### config.mk
export PLATFORM = asap7
export DESIGN_NAME = pkt_ingress_writer
export DESIGN_NICKNAME = d
export VERILOG_FILES = /design/src/rtl/pkt_store_pkg.sv /design/src/rtl/pkt_slot_tracker.sv /design/src/rtl/pkt_ingress_writer.sv
export SDC_FILE = /design/constraint.sdc
export NUM_CORES = 1
export LEC_CHECK = 0
export BUFFER_PORTS_ARGS = -buffer_cell BUFx2_ASAP7_75t_R
export CORE_MARGIN = 1
export CORE_UTILIZATION = 58
export CORNER = WC
export DETAILED_ROUTE_END_ITERATION = 10
export GPL_ROUTABILITY_DRIVEN = 1
export GPL_TIMING_DRIVEN = 1
export MAX_ROUTING_LAYER = M5
export PLACE_DENSITY = 0.83
export SLEW_MARGIN = 15
export SYNTH_ARGS = -nofsm -noshare
export SYNTH_HDL_FRONTEND = slang
export SYNTH_SLANG_ARGS = --single-unit
### constraint.sdc
# times in ps, capacitances in fF
create_clock -name clk -period 750 [get_ports clk]
set_input_delay 75 -clock clk [delete_from_list [all_inputs] [get_ports clk]]
set_output_delay 75 -clock clk [all_outputs]
set_load 2 [all_outputs]
### src/rtl/pkt_store_pkg.sv
// Shared packet-store definitions: sizing, writer FSM states and the descriptor record.
package pkt_store_pkg;

  localparam int unsigned NUM_SLOTS = 1024;
  localparam int unsigned SLOT_W    = 10;
  localparam int unsigned MAX_LEN   = 1024;
  localparam int unsigned BYTE_W    = 10;
  localparam int unsigned LEN_W     = 11;
  localparam int unsigned DROP_W    = 16;

  typedef enum logic [1:0] {
    StIdle,
    StWrite,
    StDrop,
    StCommit
  } wr_state_e;

  typedef struct packed {
    logic [SLOT_W-1:0] slot;
    logic [LEN_W-1:0]  len;
  } pkt_desc_t;

endpackage

### src/rtl/pkt_slot_tracker.sv
// Ring-order slot allocator: next write slot and count of committed, unreleased slots.
module pkt_slot_tracker
  import pkt_store_pkg::*;
(
  input  logic              clk,
  input  logic              rst,
  input  logic              commit,
  input  logic              rel,
  output logic [SLOT_W-1:0] wr_slot,
  output logic [LEN_W-1:0]  used_count,
  output logic              full
);

  logic rel_eff;

  // A release with nothing occupied is meaningless and must not underflow.
  assign rel_eff = rel && (used_count != '0);
  assign full    = (used_count == LEN_W'(NUM_SLOTS));

  always_ff @(posedge clk) begin
    if (rst) begin
      wr_slot    <= '0;
      used_count <= '0;
    end else begin
      if (commit) begin
        wr_slot <= (wr_slot == SLOT_W'(NUM_SLOTS - 1)) ? '0 : wr_slot + 1'b1;
      end
      if (commit && !rel_eff) begin
        used_count <= used_count + 1'b1;
      end else if (!commit && rel_eff) begin
        used_count <= used_count - 1'b1;
      end
    end
  end

endmodule

### src/rtl/pkt_ingress_writer.sv
// Writes framed byte packets into ring-ordered RAM slots and emits a (slot, len) descriptor.
module pkt_ingress_writer
  import pkt_store_pkg::*;
(
  input  logic              clk,
  input  logic              rst,
  input  logic [7:0]        in_data,
  input  logic              in_valid,
  input  logic              in_last,
  output logic              in_ready,
  output logic [7:0]        ram_data,
  output logic [SLOT_W-1:0] ram_addr,
  output logic [BYTE_W-1:0] ram_byte,
  output logic              ram_we,
  output logic              desc_valid,
  input  logic              desc_ready,
  output logic [SLOT_W-1:0] desc_slot,
  output logic [LEN_W-1:0]  desc_len,
  input  logic              rel,
  output logic [LEN_W-1:0]  used_count,
  output logic [DROP_W-1:0] drop_count
);

  wr_state_e         state;
  logic [LEN_W-1:0]  byte_cnt;
  pkt_desc_t         desc_q;
  logic [SLOT_W-1:0] wr_slot;
  logic              full;
  logic              accept;
  logic              commit;

  pkt_slot_tracker u_slot_tracker (
    .clk        (clk),
    .rst        (rst),
    .commit     (commit),
    .rel        (rel),
    .wr_slot    (wr_slot),
    .used_count (used_count),
    .full       (full)
  );

  always_comb begin
    in_ready = 1'b0;
    if (!rst) begin
      unique case (state)
        StIdle:          in_ready = !full;
        StWrite, StDrop: in_ready = 1'b1;
        StCommit:        in_ready = 1'b0;
      endcase
    end
  end

  assign accept = in_valid && in_ready;
  // A descriptor may be loaded when the output register is empty or being drained this cycle.
  assign commit = (state == StCommit) && (!desc_valid || desc_ready);

  assign desc_slot = desc_q.slot;
  assign desc_len  = desc_q.len;

  always_ff @(posedge clk) begin
    if (rst) begin
      state      <= StIdle;
      byte_cnt   <= '0;
      drop_count <= '0;
      desc_valid <= 1'b0;
      desc_q     <= '0;
      ram_we     <= 1'b0;
      ram_data   <= '0;
      ram_addr   <= '0;
      ram_byte   <= '0;
    end else begin
      ram_we <= 1'b0;
      if (desc_valid && desc_ready) begin
        desc_valid <= 1'b0;
      end
      unique case (state)
        StIdle: begin
          if (accept) begin
            ram_we   <= 1'b1;
            ram_addr <= wr_slot;
            ram_byte <= '0;
            ram_data <= in_data;
            byte_cnt <= LEN_W'(1);
            state    <= in_last ? StCommit : StWrite;
          end
        end
        StWrite: begin
          if (accept) begin
            if (byte_cnt == LEN_W'(MAX_LEN)) begin
              // Oversize: the slot is left uncommitted and reused by the next packet.
              if (drop_count != {DROP_W{1'b1}}) begin
                drop_count <= drop_count + 1'b1;
              end
              state <= in_last ? StIdle : StDrop;
            end else begin
              ram_we   <= 1'b1;
              ram_addr <= wr_slot;
              ram_byte <= byte_cnt[BYTE_W-1:0];
              ram_data <= in_data;
              byte_cnt <= byte_cnt + 1'b1;
              if (in_last) begin
                state <= StCommit;
              end
            end
          end
        end
        StDrop: begin
          if (accept && in_last) begin
            state <= StIdle;
          end
        end
        StCommit: begin
          if (commit) begin
            desc_valid  <= 1'b1;
            desc_q.slot <= wr_slot;
            desc_q.len  <= byte_cnt;
            state       <= StIdle;
          end
        end
      endcase
    end
  end

endmodule

; ---- Word-level counts from Yosys, hierarchy flattened
; Index checks and enable logic that the tools add are counted.
[totals]
register_bits = 101
inputBits = 14
elab_cells = 88
[op_classes]
add_sub_neg = 5
n_eq_ne = 13
n_mux = 37
n_reduce_logical = 21
[op_table]
columns = operator, count
row1 = $mux 10, 7
row2 = $mux 11, 5
row3 = $pmux 10 s2, 2
row4 = $mux 8, 3
row5 = $add 11x1->11 const B, 2
row6 = $eq 11x11->1 const B, 2
row7 = $pmux 11 s2, 1
row8 = $add 16x1->16 const B, 1
row9 = $mux 2, 8
row10 = $ne 16x16->1 const B, 1
row11 = $pmux 8 s2, 1
row12 = $reduce_bool 11->1, 1
row13 = $sub 11x1->11 const B, 1
row14 = $add 10x1->10 const B, 1
row15 = $eq 10x10->1 const B, 1
row16 = $ne 2x2->1 const B, 4
row17 = $pmux 2 s4, 1
row18 = $reduce_and 4->1, 2
row19 = $logic_and 1x1->1, 7
row20 = $mux 1, 7
row21 = $reduce_and 5->1, 1
row22 = $eq 2x2->1 const B, 2
row23 = $logic_not 1->1, 4
row24 = $reduce_bool 2->1, 2
row25 = other kinds (9), 9

; ---- Depth between registers and ports, before layout
; Gate-level depths: netlist of run 1.
[depth]
depth_word = 8
depth_mapped = 13
ltp_nobuf = 11

; ---- By module
; A second synthesis of run 1 with hierarchy kept.
[unflattened]
cells_unflattened = 619
area_unflattened_um2 = 77.609
[modules_own_cells]
columns = module, n_inst, cells_each, area_per_inst_um2, seq_area_each_um2
row1 = pkt_ingress_writer, 1, 463, 57.518, 23.328
row2 = pkt_slot_tracker, 1, 156, 20.091, 6.124

; ---- Least setup slack after synthesis of run 1
; Ideal clock, no wire load.
[synth_timing]
path_type = reg-to-reg
from = reg u_slot_tracker.used_count[6]
to = reg u_slot_tracker.used_count[10]
setup_ps = 28.1
arrival_ps = 658.7
t_required_ps = 721.9
slack_ps = 63.2
stages_incl_launch_ff = 14
path_buffers = 2
period_less_slack_ps = 686.8
cell_sequence = DFFHQNx1 > BUFx3 > AND4x1 > AO31x2 > BUFx3 > NAND2x1 > INVx2 > FAx1 > INVx1 > OR4x1 > AO31x2 > OA33x2 > XNOR2x2 > AND2x2
[synth_between]
elab_chain_len = 5
[synth_rtl]
columns = item, line_no
row1 = start: declaration, pkt_slot_tracker.sv:10  ; output logic [LEN_W-1:0] used_count,
row2 = start signal: assignment, pkt_slot_tracker.sv:29  ; used_count <= used_count + 1'b1;
row3 = start signal: assignment, pkt_slot_tracker.sv:31  ; used_count <= used_count - 1'b1;
row4 = "parallel branches: the longest is 5 deep, another holds $sub 11x1->11", -
; Parallel ways; which one is timed is not known. The select of a mux whose other input is x is not followed.
; A chain may end at the register's enable or synchronous reset.

; ---- Worst setup path after layout of run 1
[layout_timing]
from = reg u_slot_tracker.used_count[2]
to = reg u_slot_tracker.used_count[10]
; Same word-level chain as after synthesis.

==> impl_metrics.ini, run 1 <==
[clock_network]
cts_tree = done
cts_resized = 0
cts-root-buf = BUFx4
clkSinkCount = 101
cts_buffer_depth = 2
holdBufCountCts = 0
cts.clk_slew.worst_paths_ps = 39
cts.htree.levels = 3
cts_buffers = 9
clk_latency_ps = 97
cts_setup_buffers = 0

[synth]
yosys.area_share.adder = 0.00268
synthCells = 617
synth.net_count = 632
synth_cell_types = 43
synth_compound_area_frac = 0.180
synthXorXnorAreaFrac = 0.0403
synth_seq_cells = 101
yosysWarnings = 1
synth_area_sq_um = 76.0
ys_seq_area_frac = 0.387
synth_comb_area_leader = simple AND/OR/NAND/NOR gates
syn_area_per_cell_sq_um = 0.123
yosys.area_share.simple = 0.232

[detailed_routing]
wl_per_cell_um = 1.90
firstDrtPassIters = 4
viasPerCell = 7.13
ant_nets = 0
wl_um = 1390
drt_iter0_markers = 172
drc = 0
vias = 5233

[floorplan]
rows = 42
die_h_um = 13.4
die_w_um = 13.4
die_area_sq_um = 181
io_pins = 93
core_area_sq_um = 129
start_util = 0.588

[min_path]
min_path_cells = 3
hold_path_class = in -> reg
hp-start = desc_ready
min_to = desc_valid

[worst_setup_path]
path_class = reg -> reg
reg2reg_to = u_slot_tracker.used_count[10]
setup.worst_path.end_class = flop
crit_chain = AND3x2 > AO31x2 > NAND2x1 > INVx2 > FAx1 > BUFx2 > OR3x1 > AO221x1 > OA33x2 > XNOR2x2 > AND2x2
arrival_ps = 761
critPathMaxStageDelay_ps = 123
required_ps = 826
cp.depth = 11
critPathBufInv = 2
ff2ff_setup_slack_ps = 65
cpLargestDelayFamily = simple AND/OR/NAND/NOR gates
cpMaxStageDelayCell = DFFHQNx1
cp_max_fo = 11
start_kind = flop
r2r_start = u_slot_tracker.used_count[2]
reg2reg_depth = 11

[power]
power_leakage_nw = 1070
power_density_nw_per_um2 = 4300
p_total_w = 0.000345
ir_drop_uv = 2250

[final_layout]
area_delta_synth_final_pct = 5.50
layout.nets = 662
final_cells = 734
fill_cells = 657
layout-drive-gt1-share = 0.363
diodes = 0

[global_routing]
grt_usage = 0.127
grt_max_degree = 44
first_global_vias = 5068
overflow = 0
grt_pass1_wl_um = 2300

[timing]
finalHoldViolCount = 0
slew_viol_final = 0
rsz0062_at_grt = no
relSlewSlack = 0.407
fin_crit_sh = 0.913
setup_tns_ps = 0
worst_pin_slew_ps = 190
fmax_mhz = 1460
setup_viol = 0
fin_skew_ps = 7.64
min_period_ps = 685

[placement]
gp_congestion = 0.646
dp_cells = 720
portBuffers = 92
place_hpwl_um = 1020

[run]
max_cap_violations = 0

[outcome]
status = finished, final reports clean
==> synthesized netlist by cell type, drive strengths merged <==
library cell  count  share of area
AO21             28          0.032
DFFHQN          101           0.39
OA211            50          0.077
OR4              13          0.017
AND5              5          0.010
AOI211            2         0.0046
NOR2             12          0.014
OR2              10          0.013
OR3              43          0.049
INV             105          0.062
AO22              1         0.0017
NAND2            32          0.037
AND2             24          0.028
OAI21            11          0.017
XOR2              1         0.0021
AO31              2         0.0061
OA21              5         0.0067
AND3             25          0.029
FA                1         0.0027
OR5               5         0.0077
OA33              1         0.0019
AO32              3         0.0046
AOI21            14          0.021
XNOR2            18          0.038
NOR3              2         0.0042
AND4             13          0.018
BUF              85          0.096
NAND3             2         0.0059
OAI22             1         0.0019
AO221             1         0.0019
OA31              1         0.0029
==> worst min-delay path: stages <==
cell and delay [ps]:
BUFx2 21, NOR2x1 17, OA21x2 37
==> area by class of cell <==
type | count | area (sq um) | share of cell area
clock buffer | 13 | 1.39 | 0.0173
sequential | 101 | 29.5 | 0.367
clock inverter | 1 | 0.0729 | 0.000909
tap | 84 | 2.45 | 0.0305
timing repair buffer | 104 | 7.58 | 0.0945
inverter | 105 | 4.69 | 0.0585
multi-input combinational | 326 | 34.6 | 0.431
==> worst max path at each step <==
stage	startpoint	endpoint
after CTS	u_slot_tracker.used_count[2]	u_slot_tracker.used_count[10]
final	u_slot_tracker.used_count[2]	u_slot_tracker.used_count[10]
after global routing	u_slot_tracker.used_count[2]	u_slot_tracker.used_count[10]
after detailed placement	u_slot_tracker.used_count[2]	u_slot_tracker.used_count[10]
after floorplan	u_slot_tracker.used_count[6]	u_slot_tracker.used_count[10]
after global placement	u_slot_tracker.used_count[2]	u_slot_tracker.used_count[10]
==> cell usage in the layout, fill, tap and decap left out, types with 2 or more instances in the layout <==
cell,n
OR3x1,43
AO32x1,3
BUFx2,106
BUFx4,9
AOI21x1,14
INVx1,102
NAND2x1,32
OA21x2,5
AND2x2,24
INVx2,2
AND5x1,4
AND4x1,12
OAI21x1,11
OA211x2,50
NOR2x1,12
AND3x1,24
AOI211x1,2
OR4x1,13
OR5x1,5
AO31x2,2
AO21x1,28
NOR3x1,2
OR2x2,9
XNOR2x2,17
DFFHQNx1,101
==> per-layer routing <==
layer,GRT usage,up-vias,routed length [um]
M4,0.0271,70,123
M5,0.0392,0,55
M1,-,2060,-
M3,0.197,357,696
M6,-,0,0
M2,0.215,2746,518
M7,-,-,0
==> state kept, by name, summed over array words and instances, names as in the netlist <==
| name | flops |
|---|---|
| desc_slot | 10 |
| state | 2 |
| ram_addr | 10 |
| u_slot_tracker.used_count | 11 |
| u_slot_tracker.wr_slot | 10 |
| ram_data | 8 |
| desc_len | 11 |
| ram_byte | 10 |
| ram_we | 1 |
| drop_count | 16 |
| desc_valid | 1 |
| byte_cnt | 11 |
==> through the flow <==
| stage | hold WS, ps | instance area (sq um) | setup slack, ps | utilization |
|---|---|---|---|---|
| 3_5_place_dp | 88.8 | 78.8 | 81.0 | 0.610 |
| 5_1_grt | 24.1 | 80.2 | 51.8 | 0.621 |
| 6_report | 31.0 | 80.2 | 65.3 | 0.621 |
| 3_3_place_gp | 89.4 | 78.8 | 96.1 | 0.610 |
| 4_1_cts | 26.2 | 80.2 | 76.5 | 0.621 |
| 2_1_floorplan | 80.6 | 76.0 | 63.2 | - |
==> where the power goes <==
part	leakage, nW	switching (W)	internal, W
combinational	788	0.0000653	0.0000634
sequential	261	0.00000859	0.000142
clock	23.9	0.0000381	0.0000257
==> cell families (layout without fill, tap and decap cells) <==
kind of cell             count (synthesis)  after routing
buffers and inverters                  190            223
AO/OA/AOI/OAI                          120            120
adder cells (fa/ha/maj)                  1              1
flip-flops                             101            101
XOR/XNOR                                19             19
AND/OR/NAND/NOR                        186            186
No activity file was read; power rests on OpenSTA's default activity.
==> run 2, diff against run 1 <==
--- a/config.mk
+++ b/config.mk
@@ -7,13 +7,13 @@
 export LEC_CHECK = 0
 export BUFFER_PORTS_ARGS = -buffer_cell BUFx2_ASAP7_75t_R
 export CORE_MARGIN = 1
-export CORE_UTILIZATION = 58
+export CORE_UTILIZATION = 50
 export CORNER = WC
 export DETAILED_ROUTE_END_ITERATION = 10
-export GPL_ROUTABILITY_DRIVEN = 1
+export GPL_ROUTABILITY_DRIVEN = 0
 export GPL_TIMING_DRIVEN = 1
 export MAX_ROUTING_LAYER = M5
-export PLACE_DENSITY = 0.83
+export PLACE_DENSITY = 0.73
 export SLEW_MARGIN = 15
 export SYNTH_ARGS = -nofsm -noshare
 export SYNTH_HDL_FRONTEND = slang
==> impl_metrics.ini, run 2 (same netlist as run 1, synthesis figures left out) <==
[timing]
finalHoldViolCount = 0
min_period_ps = 682
rsz0062_at_grt = no
slew_viol_final = 0
fmax_mhz = 1470
fin_ws_ps = 67.5
fin_skew_ps = 7.00
worst_pin_slew_ps = 183
setup_tns_ps = 0
fin_crit_sh = 0.910
setup_viol = 0
relSlewSlack = 0.427

[detailed_routing]
wl_per_cell_um = 1.90
drt_iter0_markers = 154
firstDrtPassIters = 4
m3_length_um = 669
ant_nets = 0
wl_m4_um = 115
drc = 0
vias = 5149
viasPerCell = 6.95
wirelength_m2_um = 560
wl_um = 1410
highest_layer = M5

[final_layout]
final_cell_mix = BUFx2 (104), INVx1 (102), DFFHQNx1 (101)
layout.nets = 661
area_delta_synth_final_pct = 6.27
layout-drive-gt1-share = 0.364
final_cells = 741
diodes = 0
fill_cells = 775
largest_register = drop_count
layout_commonest_cell = BUFx2
largest_register_ffs = 16
fin_area_sq_um = 80.8

[worst_setup_path]
cpMaxStageDelayCell = DFFHQNx1
cp_max_fo = 11
critPathMaxStageDelay_ps = 119
reg2reg_to = u_slot_tracker.used_count[10]
required_ps = 832
crit_chain = AND3x2 > AO31x2 > NAND2x1 > INVx2 > FAx1 > BUFx2 > OR3x1 > AO221x1 > OA33x2 > XNOR2x2 > AND2x2
path_class = reg -> reg
start_kind = flop
setup.worst_path.end_class = flop
reg2reg_depth = 11
arrival_ps = 764
r2r_start = u_slot_tracker.used_count[0]
ff2ff_setup_slack_ps = 68

[clock_network]
cts_tree = done
cts_resized = 0
clkSinkCount = 101
cts-root-buf = BUFx4
cts.htree.levels = 3
cts.clk_slew.worst_paths_ps = 41
cts_buffers = 9
clk_latency_ps = 97
holdBufCountCts = 0
cts_buffer_depth = 2
cts_setup_buffers = 0

[min_path]
min_path_cells = 3
min_to = desc_valid
hp-start = desc_ready
hold_path_class = in -> reg

[power]
power_leakage_nw = 1080
power_density_nw_per_um2 = 4400
ir_drop_uv = 1460

[run]
max_cap_violations = 0

[placement]
portBuffers = 92
dp_cells = 725
place_hpwl_um = 1030
place_area_sq_um = 78.9
pre_cts_slack_ps = 81.3

[floorplan]
rows = 45
die_area_sq_um = 205
core_area_sq_um = 149
die_h_um = 14.3
start_util = 0.511
io_pins = 93
die_w_um = 14.3

[outcome]
status = finished, final reports clean

[global_routing]
grt_pass1_wl_um = 2270
first_global_vias = 4807
overflow = 0
grt_max_degree = 59
grt_usage = 0.109
==> run 2: cell type report <==
cell class | count | area, sq um | share of cell area
multi-input cells | 326 | 34.6 | 0.428
flip-flops and latches | 101 | 29.5 | 0.364
repair buffers | 103 | 7.55 | 0.0935
inverters | 105 | 4.69 | 0.0581
well taps | 90 | 2.62 | 0.0325
clock buffers | 15 | 1.79 | 0.0222
clock inverters | 1 | 0.102 | 0.00126
==> run 2: stage by stage <==
stage	util	power [W]	hold slack, ps
finish	0.543	0.000355	27.8
global route	0.543	0.000366	21.7
floorplan	-	0.000274	80.6
global placement	0.530	0.000284	91.3
detailed placement	0.530	0.000285	88.3
CTS	0.543	0.000356	24.7
==> run 2: how the worst max path moves through the flow <==
stage | start | to | slack, ps | cells after the start
floorplan | u_slot_tracker.used_count[6] | u_slot_tracker.used_count[10] | 63 | 13
detailed placement | u_slot_tracker.used_count[0] | u_slot_tracker.used_count[10] | 81 | 11
finish | u_slot_tracker.used_count[0] | u_slot_tracker.used_count[10] | 68 | 11
global placement | u_slot_tracker.used_count[2] | u_slot_tracker.used_count[10] | 96 | 11
global route | u_slot_tracker.used_count[8] | u_slot_tracker.used_count[10] | 56 | 11
CTS | u_slot_tracker.used_count[2] | u_slot_tracker.used_count[6] | 81 | 11
==> run 2: critical path, delay by kind of cell (launching register included) <==
| kind | cells | cell delay (ps) |
|---|---|---|
| AOI/OAI and AO/OA | 3 | 176 |
| xor gates and xnor gates | 1 | 45 |
| adders and majority gates | 1 | 41 |
| buffers and inverters | 2 | 89 |
| DFF | 1 | 119 |
| and+or+nand+nor | 4 | 195 |
==> run 2: metal layers <==
layer | global-route usage | up-vias
M7 | - | -
M6 | - | 0
M5 | 0.0311 | 0
M4 | 0.0268 | 82
M3 | 0.160 | 318
M2 | 0.191 | 2689
M1 | - | 2060
==> run 2: report_power, final <==
part / internal, W / leakage [nW] / switching [W]
clock: 0.0000346 / 33.1 / 0.0000398
sequential: 0.000142 / 261 / 0.00000869
combinational: 0.0000634 / 789 / 0.0000653
total: 0.000240 / 1080 / 0.000114
